<file path="src/rtl/dd_adpcm_pkg.sv">
// Shared constants and tables for the MSM5205-style ADPCM voice.
// Optional build macro: DD_ADPCM_MUTE_ON_STOP_EN (forces snd to 0 while idle).
package dd_adpcm_pkg;

    localparam int unsigned SIG_W    = 12;
    localparam int unsigned IDX_W    = 6;
    localparam int unsigned STEP_W   = 11;
    localparam int unsigned ADDR_W   = 16;
    localparam int unsigned DIV_W    = 6;
    localparam int unsigned IDX_MAX  = 48;
    localparam int unsigned DIV_WRAP = 47;

    // CPU register map (A[2:1])
    localparam logic [1:0] REG_START = 2'd0;
    localparam logic [1:0] REG_END   = 2'd1;
    localparam logic [1:0] REG_ADDR  = 2'd2;
    localparam logic [1:0] REG_STOP  = 2'd3;

    // Playback state: idle, or which nibble of the current byte comes next
    typedef enum logic [1:0] {
        ST_IDLE = 2'd0,
        ST_HIGH = 2'd1,
        ST_LOW  = 2'd2
    } play_state_e;

    localparam logic [STEP_W-1:0] STEP [0:IDX_MAX] = '{
        11'd16,   11'd17,   11'd19,   11'd21,   11'd23,   11'd25,   11'd28,
        11'd31,   11'd34,   11'd37,   11'd41,   11'd45,   11'd50,   11'd55,
        11'd60,   11'd66,   11'd73,   11'd80,   11'd88,   11'd97,   11'd107,
        11'd118,  11'd130,  11'd143,  11'd157,  11'd173,  11'd190,  11'd209,
        11'd230,  11'd253,  11'd279,  11'd307,  11'd337,  11'd371,  11'd408,
        11'd449,  11'd494,  11'd544,  11'd598,  11'd658,  11'd724,  11'd796,
        11'd876,  11'd963,  11'd1060, 11'd1166, 11'd1282, 11'd1411, 11'd1552
    };

    localparam logic signed [IDX_W+1:0] ADJ [0:7] = '{
        -8'sd1, -8'sd1, -8'sd1, -8'sd1, 8'sd2, 8'sd4, 8'sd6, 8'sd8
    };

    // Magnitude of one ADPCM step: s/8 plus the nibble-weighted fractions of s
    function automatic logic [SIG_W-1:0] step_delta(input logic [STEP_W-1:0] s,
                                                    input logic [2:0]        mag);
        logic [SIG_W-1:0] d;
        d = SIG_W'(s >> 3);
        if (mag[0]) d = d + SIG_W'(s >> 2);
        if (mag[1]) d = d + SIG_W'(s >> 1);
        if (mag[2]) d = d + SIG_W'(s);
        return d;
    endfunction

endpackage

</file>
<file path="src/rtl/dd_adpcm_decoder.sv">
// ADPCM nibble decoder: holds the signal accumulator and step index with saturation.
module dd_adpcm_decoder
    import dd_adpcm_pkg::*;
(
    input  logic                    clk,
    input  logic                    rst,
    input  logic                    clr,
    input  logic                    en,
    input  logic [3:0]              nibble,
    output logic signed [SIG_W-1:0] snd
);

    localparam logic signed [SIG_W+1:0] SIG_HI = (SIG_W+2)'(2047);
    localparam logic signed [SIG_W+1:0] SIG_LO = (SIG_W+2)'(-2048);
    localparam logic signed [IDX_W+1:0] IDX_HI = (IDX_W+2)'(IDX_MAX);
    localparam logic signed [IDX_W+1:0] IDX_LO = '0;

    logic [IDX_W-1:0]          idx;
    logic [STEP_W-1:0]         step_c;
    logic [SIG_W-1:0]          delta_c;
    logic signed [SIG_W+1:0]   ext_sig_c;
    logic signed [SIG_W+1:0]   ext_d_c;
    logic signed [SIG_W+1:0]   sum_c;
    logic signed [IDX_W+1:0]   idx_sum_c;
    logic signed [SIG_W-1:0]   sig_nx_c;
    logic [IDX_W-1:0]          idx_nx_c;

    // Next signal and step index for the presented nibble, both clamped
    always_comb begin
        step_c    = STEP[idx];
        delta_c   = step_delta(step_c, nibble[2:0]);
        ext_sig_c = (SIG_W+2)'(snd);
        ext_d_c   = $signed((SIG_W+2)'(delta_c));
        sum_c     = nibble[3] ? (ext_sig_c - ext_d_c) : (ext_sig_c + ext_d_c);
        idx_sum_c = $signed({2'b00, idx}) + ADJ[nibble[2:0]];

        if (sum_c > SIG_HI)      sig_nx_c = SIG_W'(SIG_HI);
        else if (sum_c < SIG_LO) sig_nx_c = SIG_W'(SIG_LO);
        else                     sig_nx_c = SIG_W'(sum_c);

        if (idx_sum_c < IDX_LO)      idx_nx_c = '0;
        else if (idx_sum_c > IDX_HI) idx_nx_c = IDX_W'(IDX_HI);
        else                         idx_nx_c = IDX_W'(idx_sum_c);
    end

    // Accumulator registers; clear has priority over a decode step
    always_ff @(posedge clk) begin
        if (rst || clr) begin
            snd <= '0;
            idx <= '0;
        end else if (en) begin
            snd <= sig_nx_c;
            idx <= idx_nx_c;
        end
    end

endmodule

</file>
<file path="src/rtl/dd_adpcm_player.sv">
// One ADPCM voice: CPU register file, ROM address pointer, sample-rate divider and nibble sequencing.
// Optional build macro: DD_ADPCM_MUTE_ON_STOP_EN (snd forced to 0 whenever rom_cs is low).
module dd_adpcm_player
    import dd_adpcm_pkg::*;
(
    input  logic                    clk,
    input  logic                    rst,
    input  logic                    cpu_cen,
    input  logic                    cen_oki,
    input  logic [7:0]              cpu_dout,
    input  logic [1:0]              cpu_AB,
    input  logic                    cs,
    output logic [ADDR_W-1:0]       rom_addr,
    output logic                    rom_cs,
    input  logic [7:0]              rom_data,
    input  logic                    rom_ok,
    output logic signed [SIG_W-1:0] snd,
    output logic                    sample
);

    play_state_e             state, state_nx;
    logic [ADDR_W-1:0]       end_addr;
    logic [ADDR_W-1:0]       addr_nx;
    logic [ADDR_W-1:0]       end_nx;
    logic [7:0]              byte_q, byte_nx;
    logic [DIV_W-1:0]        div;
    logic                    tick_c;
    logic                    wr_c;
    logic                    dec_en;
    logic                    dec_clr;
    logic [3:0]              nibble_c;
    logic [ADDR_W-1:0]       wr_addr_c;
    logic signed [SIG_W-1:0] dec_snd;

    assign tick_c    = cen_oki && (div == DIV_W'(DIV_WRAP));
    assign wr_c      = cs && cpu_cen;
    assign wr_addr_c = {cpu_dout[6:0], 9'd0};

    // Next-state: tick-driven nibble sequencing, then CPU writes override
    always_comb begin
        state_nx = state;
        addr_nx  = rom_addr;
        end_nx   = end_addr;
        byte_nx  = byte_q;
        dec_en   = 1'b0;
        dec_clr  = 1'b0;
        nibble_c = rom_data[7:4];

        if (tick_c) begin
            case (state)
                ST_HIGH: begin
                    if (rom_addr >= end_addr) begin
                        state_nx = ST_IDLE;
                        dec_clr  = 1'b1;
                    end else if (rom_ok) begin
                        byte_nx  = rom_data;
                        dec_en   = 1'b1;
                        state_nx = ST_LOW;
                    end
                end
                ST_LOW: begin
                    nibble_c = byte_q[3:0];
                    dec_en   = 1'b1;
                    addr_nx  = rom_addr + ADDR_W'(1);
                    state_nx = ST_HIGH;
                end
                default: ;
            endcase
        end

        if (wr_c) begin
            case (cpu_AB)
                REG_START: begin
                    state_nx = ST_HIGH;
                    dec_clr  = 1'b0;
                end
                REG_END:  end_nx  = wr_addr_c;
                REG_ADDR: addr_nx = wr_addr_c;
                REG_STOP: begin
                    state_nx = ST_IDLE;
                    dec_clr  = 1'b1;
                    dec_en   = 1'b0;
                end
                default: ;
            endcase
        end
    end

    // Player registers and busy flag
    always_ff @(posedge clk) begin
        if (rst) begin
            state    <= ST_IDLE;
            rom_addr <= '0;
            end_addr <= '0;
            byte_q   <= '0;
            rom_cs   <= 1'b0;
        end else begin
            state    <= state_nx;
            rom_addr <= addr_nx;
            end_addr <= end_nx;
            byte_q   <= byte_nx;
            rom_cs   <= (state_nx != ST_IDLE);
        end
    end

    // Sample-rate divider: one tick per 48 cen_oki pulses, free-running
    always_ff @(posedge clk) begin
        if (rst) begin
            div    <= '0;
            sample <= 1'b0;
        end else begin
            sample <= tick_c;
            if (cen_oki) div <= (div == DIV_W'(DIV_WRAP)) ? '0 : div + DIV_W'(1);
        end
    end

    dd_adpcm_decoder u_decoder (
        .clk    (clk),
        .rst    (rst),
        .clr    (dec_clr),
        .en     (dec_en),
        .nibble (nibble_c),
        .snd    (dec_snd)
    );

    // Output gating of the registered decoder signal
`ifdef DD_ADPCM_MUTE_ON_STOP_EN
    assign snd = rom_cs ? dec_snd : '0;
`else
    assign snd = dec_snd;
`endif

endmodule

</file>
<file path="config.mk">
export PLATFORM = asap7
export DESIGN_NAME = dd_adpcm_player
export DESIGN_NICKNAME = d
export VERILOG_FILES = /design/src/rtl/dd_adpcm_pkg.sv /design/src/rtl/dd_adpcm_decoder.sv /design/src/rtl/dd_adpcm_player.sv
export SDC_FILE = /design/constraint.sdc
export NUM_CORES = 1
export LEC_CHECK = 0
export ABC_AREA = 1
export CORE_MARGIN = 0.5
export CORE_UTILIZATION = 65
export CORNER = BC
export DETAILED_ROUTE_END_ITERATION = 8
export DONT_BUFFER_PORTS = 1
export PLACE_DENSITY = 0.85
export SETUP_SLACK_MARGIN = 30.0
export SLEW_MARGIN = 20
export SYNTH_ARGS = -nofsm -noshare
export SYNTH_HDL_FRONTEND = slang
export SYNTH_SLANG_ARGS = --single-unit
</file>
<file path="constraint.sdc">
# times in ps, capacitances in fF
create_clock -name clk -period 1790 [get_ports clk]
set_clock_uncertainty 20 [all_clocks]
set_input_delay 537 -clock clk [delete_from_list [all_inputs] [get_ports clk]]
set_output_delay 537 -clock clk [all_outputs]
set_load 2 [all_outputs]
</file>
==> impl_metrics.tcl, run 1 <==
set metrics [dict create \
    min_path_type "reg -> reg" \
    ys_ff_latch 55 \
    cts-root-buf "BUFx4" \
    period_minus_slack_ps 1402 \
    synth-main-ff-cell "DFFHQNx1" \
    path_class "in -> reg" \
    synthArstFlopShare_pct 0 \
    detail_route.vias_per_cell 7.43 \
    post_cts_resized 0 \
    timing.critical_path.mode_cell "INVx1" \
    grt_overflow 0 \
    finalSetupViolations 0 \
    syn_avg_cell_area_um2 0.108 \
    worstSetupEndpointType "flop" \
    syn_inst 1085 \
    synthesis.nets 1128 \
    slowest_delay_ps 103 \
    seq_area_frac_synth_pct 13.7 \
    grt_start_max_net_pins 30 \
    tightestPinTransition_ps 183 \
    slew_headroom_pct 42.7 \
    clk_pin_slew_ps 23 \
    syn_area_um2 117 \
    routed-via-count 8555 \
    cts_tree "built" \
    nets 1095 \
    syn_to_final_growth_pct 0.162 \
    yosys_warnings 1 \
    cts_setup_buffers 0 \
    worstSkewPairLatency_ps 45 \
    portBuffers 0 \
    place_worst_setup_slack_ps 341 \
    final_cell_mix "INVx1 (155), OAI21x1 (133), AOI21x1 (128)" \
    num_rows 49 \
    die_h_um 14.4 \
    status "finished, final reports clean" \
    max_cap_viol_count 0 \
    fmax_mhz 713 \
    clock-sinks 55 \
    cp_max_fo 24 \
    die_area_um2 208 \
    slowest_stage "FAx1" \
    cts_buffers 5 \
    hold_buffers 0 \
    fin_crit_sh_pct 78.3 \
    wirelength_um 2090 \
    antenna_cells 0 \
    hold_violations 0 \
    fp.dieW_um 14.4 \
    fp.coreArea_um2 176 \
    cellLeakagePower_uw 0.0790 \
    power_uw 110 \
    ir_drop_uv 491 \
    setup_tns_ps 0 \
    layout_setup_ws_ps 388 \
    place_congestion 0.574 \
    grt_pass1_wl_um 3580 \
    final_util_pct 66.3 \
    worstPathRequired_ps 1802 \
    start_kind "input port" \
    htree_levels 2 \
    layout_commonest_cell "INVx1" \
    maxSlewViolCount 0 \
    cts_buffer_depth 2 \
    synthDistinctLibCells 40 \
    grt_pass1_vias 7926 \
    track_usage_pct 12.6 \
    post-route-drc-count 0 \
    drive_gt1_share_pct 17.8 \
    rsz0062_at_grt "no" \
    hpwl_um 1750 \
    postRouteAntennaNets 0 \
    power_density_nw_per_um2 937 \
    critical_path_arrival_ps 1414 \
    drt-wirelength-per-cell_um 1.82 \
    drtIter0Drc 195 \
    drt-pass1-iter-count 4 \
    initial_core_util_pct 66.2 \
    io_pins 54 \
]
## Yosys cell counts, types with 19 or more instances
cell        n  area [um2]
AND2x2     42        3.67
AND3x1     27        2.36
AO21x1     65        5.69
AOI21x1   128        14.9
BUFx2      24        1.75
DFFHQNx1   55        16.0
FAx1       19        3.88
INVx1     155        6.78
NAND2x1   124        10.8
NAND3x1    20        3.21
NOR2x1    110        9.62
OA21x2     38        3.88
OAI21x1   133        15.5
XOR2x2     26        4.17
## cell type report
| class | count | area (um2) |
|---|---|---|
| clock buffers | 8 | 1.18 |
| multi-input cells | 814 | 88.7 |
| well taps | 98 | 2.86 |
| fillers | 1003 | 59.4 |
| inverters | 175 | 8.18 |
| flip-flops and latches | 55 | 16.0 |
| repair buffers | 1 | 0.0875 |
## worst max-delay path: cells and delay by family
family,cells,cell delay (ps)
XOR/XNOR,1,31
AO/OA/AOI/OAI,10,179
AND/OR/NAND/NOR,7,171
adder cells (fa/ha/maj),8,312
buffers and inverters,8,175
## registers in the layout, indices dropped and copies added, names as in the netlist, 2 cells and up
| register | flops |
|---|---|
| byte_q | 4 |
| end_addr | 7 |
| u_decoder.snd | 12 |
| div | 6 |
| state | 2 |
| rom_addr | 16 |
| u_decoder.idx | 6 |
## cell families (layout without fill, tap and decap cells)
kind of cell	Yosys count	count (layout)	synth area share (%)
and+or+nand+nor	365	365	30.2
xor gates and xnor gates	34	34	4.67
adders and majority gates	24	24	3.88
buffers and inverters	216	184	10.4
AOI/OAI and AO/OA	391	391	37.1
DFF	55	55	13.7
## power by group
group	internal, uW	total [uW]	leakage (uW)	switching [uW]
Combinational	11.6	30.2	0.0689	18.5
Sequential	46.8	47.4	0.00905	0.563
Clock	16.9	32.2	0.00101	15.3
Total	75.3	110	0.0790	34.4
## per-stage QoR
stage,hold slack [ps],area [um2],cells
detailed placement,19.7,116,1143
CTS,20.0,117,1151
finish,20.4,117,1151
global route,23.2,117,1151
global placement,18.5,116,1143
floorplan,17.6,117,1085
## layer usage
layer  GRT usage [%]  wire, um  vias to the layer above
M1                 -         -                     3440
M2              29.7       780                     4649
M3              27.3      1110                      409
M4              1.94       148                       57
M5              1.60        54                        0
M6                 0         0                        0
M7                 0         0                        -
## final timing paths
check,from,endpoint,slack [ps],cells after the start
max,cen_oki,u_decoder.snd[1],388,34
min,div[5],div[5],20,1
max reg2reg,u_decoder.idx[1],u_decoder.snd[1],766,36
min reg2reg,div[5],div[5],20,1
Note: power is estimated with default switching activity, not from simulation.
==> run 2, diff against run 1 <==
- CORE_UTILIZATION: 65 -> 59
- PLACE_DENSITY: 0.85 -> 0.81
- clock period: 1790 -> 1140 ps (I/O delays scaled with it)
==> run 2 against run 1 <==
Net effect: cell count grew 0.78%; combinational power up 57%; non-clock buffer count rose by 5; first-iteration DRC count is 10% higher; wire length is 3.5% higher; setup slack got worse by 280 ps; count of clock-buffer cells in the layout is 1 lower; final area rose by 0.26%; clock power grew 34%; register-to-register slack worse by 570 ps; hold slack worse by 0.47 ps; sequential power up 57%.
==> impl_metrics.tcl, run 2 (synthesis gave the netlist of run 1 again) <==
set metrics [dict create \
    status "finished, final reports clean" \
    io_pins 54 \
    track_usage_pct 11.9 \
    crit_cells 33 \
    slowest_stage "FAx1" \
    maxSlewViolCount 0 \
    setup_tns_ps 0 \
    max_cap_viol_count 0 \
    final_util_pct 61.0 \
    path_class "in -> reg" \
    fillCellCount 1102 \
    ff2ff_setup_slack_ps 199 \
    reg2reg_to "u_decoder.snd[1]" \
    critical_path_arrival_ps 1046 \
    r2r_start "u_decoder.idx[4]" \
    crit_family "adder cells" \
    cts_setup_buffers 0 \
    grt_start_max_net_pins 30 \
    place_congestion 0.594 \
    clock-sinks 55 \
    crit_buf_inv 6 \
    clk_pin_slew_ps 24 \
    power_density_nw_per_um2 1400 \
    drt-pass1-iter-count 4 \
    worstSetupEndpointType "flop" \
    drive_gt1_share_pct 18.1 \
    cts-root-buf "BUFx4" \
    fmax_mhz 968 \
    final_cell_mix "INVx1 (155), OAI21x1 (133), AOI21x1 (128)" \
    cts_buffers 5 \
    nets 1100 \
    hpwl_um 1790 \
    finalSetupViolations 0 \
    cts_buffer_depth 2 \
    worstSkewPairLatency_ps 45 \
    grt_overflow 0 \
    htree_levels 2 \
    initial_core_util_pct 60.7 \
    tightestPinTransition_ps 181 \
    startpoint "cen_oki" \
    reg2reg_depth 37 \
    hold_buffers 0 \
    cellLeakagePower_uw 0.0791 \
    cp_max_fo 8 \
    die_h_um 15.1 \
    regMostFlops "rom_addr" \
    ir_drop_uv 1060 \
    antenna_cells 0 \
    drt-wirelength-per-cell_um 1.86 \
    grt_pass1_wl_um 3670 \
    die_area_um2 227 \
    portBuffers 0 \
    top_regs "rom_addr: 16 flops, u_decoder.snd: 12 flops, end_addr: 7 flops" \
    drtIter0Drc 215 \
    post-route-drc-count 0 \
    layout_commonest_cell "INVx1" \
    min_path_type "reg -> reg" \
    worstHoldStart "div[5]" \
    rsz0062_at_grt "no" \
    largest_reg_flops 16 \
    grt_pass1_vias 8055 \
    routed-via-count 8597 \
    detail_route.vias_per_cell 7.41 \
    slew_headroom_pct 43.3 \
    worstPathRequired_ps 1152 \
    hold_violations 0 \
    postRouteAntennaNets 0 \
    wirelength_um 2160 \
    period_minus_slack_ps 1033 \
    fp.coreArea_um2 193 \
    fp.dieW_um 15.1 \
    start_kind "input port" \
    fin_crit_sh_pct 90.7 \
    crit_path_end "u_decoder.snd[1]" \
    cts_tree "built" \
    slowest_delay_ps 48 \
    syn_to_final_growth_pct 0.424 \
    post_cts_resized 0 \
    num_rows 51 \
]
-- run 2: cell types whose count changed in the layout (fill, tap and decap cells not counted), sizes merged --
cell / previous run / this run
INV: 175 / 176
BUF: 9 / 13
-- run 2: per-layer routing --
metal  part of all wire [%]  up-vias  wire length (um)  track usage [%]
M2                       39     4721               848             29.1
M7                        0        -                 0                0
M3                       51      372              1110             25.2
M4                      7.0       52               152             1.69
M6                        0        0                 0                0
M1                        -     3452                 -                -
M5                      2.4        0                52             1.16
-- run 2: worst reg2reg max path: cells and delay by family, from the launching register on --
kind,cells,stage delay (ps)
AOI/OAI and AO/OA,10,197
xor gates and xnor gates,1,31
adders and majority gates,7,228
buffers and inverters,9,182
DFF,1,100
and+or+nand+nor,10,172
-- run 2: worst min-delay path by stage --
stage | end | slack [ps] | depth (start not counted)
6_report | div[5] | 20 | 1
5_1_grt | div[5] | 21 | 1
4_1_cts | div[5] | 20 | 1
3_5_place_dp | div[5] | 19 | 1
3_3_place_gp | div[5] | 20 | 1
2_1_floorplan | div[5] | 18 | 1
-- run 2: stage by stage --
step | cells | worst slack, ps | hold slack [ps] | total power [uW] | cell area, um2
floorplan | 1085 | 96.1 | 17.6 | 122 | 117
detailed placement | 1152 | 63.6 | 19.4 | 125 | 116
finish | 1160 | 107 | 19.9 | 165 | 117
CTS | 1160 | 106 | 19.8 | 165 | 117
global route | 1160 | 74.0 | 21.5 | 169 | 117
global placement | 1152 | 75.0 | 19.6 | 124 | 116
-- run 2: layout make-up --
| class | count | area (um2) | area share, % |
|---|---|---|---|
| Multi-Input combinational cell | 814 | 88.7 | 75.6 |
| Sequential cell | 55 | 16.0 | 13.7 |
| Inverter | 175 | 8.18 | 6.97 |
| Tap cell | 102 | 2.97 | 2.53 |
| Clock buffer | 7 | 0.860 | 0.733 |
| Timing Repair Buffer | 6 | 0.525 | 0.447 |
| Clock inverter | 1 | 0.0729 | 0.0621 |
-- run 2: report_power, final --
| part | switching, uW | internal (uW) | leakage (uW) | total (uW) |
|---|---|---|---|---|
| clock network | 23.9 | 19.1 | 0.000745 | 43.0 |
| logic | 29.2 | 18.3 | 0.0693 | 47.5 |
| registers | 0.877 | 73.5 | 0.00905 | 74.4 |
==> run 3, diff against run 2 <==
- CORE_MARGIN: 0.5 -> 1.5
==> run 3 against run 2 <==
Net effect: utilization decreased by 0.42 points; flip-flop and latch count unchanged; sequential power about the same; cell count fell by 0.17%; clock power decreased by 18%; critical path depth unchanged; die area rose by 28%; combinational power about the same; wire length grew 0.65%; non-clock buffer count fell by 1; via count grew 0.27%; largest cell class unchanged; maximum frequency grew 0.20%.
==> impl_metrics.tcl, run 3 (synthesis gave the netlist of run 1 again) <==
set metrics [dict create \
    cts_tree "built" \
    initial_core_util_pct 60.5 \
    startpoint "cen_oki" \
    regMostFlops "rom_addr" \
    finalSetupViolations 0 \
    htree_levels 2 \
    postRouteAntennaNets 0 \
    cts_setup_buffers 0 \
    track_usage_pct 9.13 \
    fin_crit_sh_pct 90.5 \
    reg2reg_depth 36 \
    cts-root-buf "BUFx4" \
    largest_reg_flops 16 \
    antenna_cells 0 \
    grt_pass1_wl_um 3610 \
    post_cts_resized 0 \
    reg2reg_to "u_decoder.snd[1]" \
    power_density_nw_per_um2 1340 \
    clock-sinks 55 \
    worstSkewPairLatency_ps 45 \
    num_rows 51 \
    cellLeakagePower_uw 0.0787 \
    status "finished, final reports clean" \
    place_worst_setup_slack_ps 70.3 \
    die_area_um2 292 \
    tightestPinTransition_ps 182 \
    hold_violations 0 \
    grt_start_max_net_pins 26 \
    detail_route.vias_per_cell 7.44 \
    layout_setup_ws_ps 109 \
    fp.coreArea_um2 193 \
    hpwl_um 1790 \
    grt_pass1_vias 7848 \
    worstPathRequired_ps 1152 \
    clk_pin_slew_ps 22 \
    cts_buffers 5 \
    post-route-drc-count 0 \
    io_pins 54 \
    drtIter0Drc 130 \
    drt-pass1-iter-count 3 \
    slowest_stage "FAx1" \
    wl_m4_um 188 \
    slew_headroom_pct 43.0 \
    final_cell_mix "INVx1 (155), OAI21x1 (133), AOI21x1 (128)" \
    routed-via-count 8620 \
    drt-m2-wl_um 844 \
    place_congestion 0.581 \
    cts_buffer_depth 2 \
    wirelength_um 2180 \
    fp.dieW_um 17.1 \
    portBuffers 0 \
    syn_to_final_growth_pct 0.112 \
    m3_length_um 1090 \
    fmax_mhz 970 \
    drt-wirelength-per-cell_um 1.88 \
    ir_drop_uv 843 \
    rsz0062_at_grt "no" \
    setup_tns_ps 0 \
    nets 1099 \
    critical_path_arrival_ps 1043 \
    max_cap_viol_count 0 \
    grt_overflow 0 \
    slowest_delay_ps 50 \
    period_minus_slack_ps 1031 \
    drive_gt1_share_pct 18.0 \
    cp_max_fo 8 \
    layout_commonest_cell "INVx1" \
    hold_ws_ps 20.6 \
    path_class "in -> reg" \
    min_path_type "reg -> reg" \
    die_h_um 17.1 \
    ff2ff_setup_slack_ps 196 \
    top_regs "rom_addr: 16 flops, u_decoder.snd: 12 flops, end_addr: 7 flops" \
    start_kind "input port" \
    hold_buffers 0 \
    worstSetupEndpointType "flop" \
    maxSlewViolCount 0 \
    r2r_start "u_decoder.idx[1]" \
    crit_path_end "u_decoder.snd[1]" \
]
[run 3: cell types whose count changed in the layout (fill, tap and decap cells not counted)]
cell,previous run,this run
BUFx12,1,0
BUFx2,0,1
BUFx3,6,5
BUFx4f,1,0
[run 3: worst max-delay path: cells and delay by family]
kind | cells | cell delay [ps]
buffers and inverters | 6 | 94
and+or+nand+nor | 9 | 167
xor gates and xnor gates | 1 | 31
AOI/OAI and AO/OA | 9 | 158
adders and majority gates | 8 | 242
[run 3: final cells by class]
type	instances	area (um2)
clock buffers	6	0.583
clock inverters	1	0.0729
fillers	1104	76.3
inverters	175	8.18
multi-input cells	814	88.7
flip-flops and latches	55	16.0
well taps	102	2.97
repair buffers	5	0.437
[run 3: worst min path at each step]
stage	from	end	slack, ps	cells past startpoint
after floorplan	div[5]	div[5]	18	1
after global placement	div[5]	div[5]	19	1
after detailed placement	div[5]	div[5]	20	1
after CTS	div[5]	div[5]	21	1
after global routing	div[5]	div[5]	22	1
final	div[5]	div[5]	21	1
[run 3: per-stage QoR]
| stage | power [uW] | cell area (um2) | cells | util [%] |
|---|---|---|---|---|
| after floorplan | 122 | 117 | 1085 | - |
| final | 157 | 117 | 1158 | 60.5 |
| after detailed placement | 125 | 116 | 1151 | 60.2 |
| after global routing | 161 | 117 | 1158 | 60.5 |
| after CTS | 157 | 117 | 1158 | 60.5 |
| after global placement | 124 | 116 | 1151 | 60.2 |
[run 3: per-layer routing]
layer,GRT usage [%],up-vias,share of wire [%]
M1,-,3447,-
M4,1.75,53,8.6
M2,22.3,4712,39
M3,18.9,406,50
M6,0,0,0
M7,0,-,0
M5,0.982,2,2.6
[run 3: power by group]
part           total, uW  switching (uW)  internal [uW]
clock network       35.3            23.0           12.3
logic               47.5            29.2           18.2
registers           74.4           0.876           73.5
total                157            53.1            104
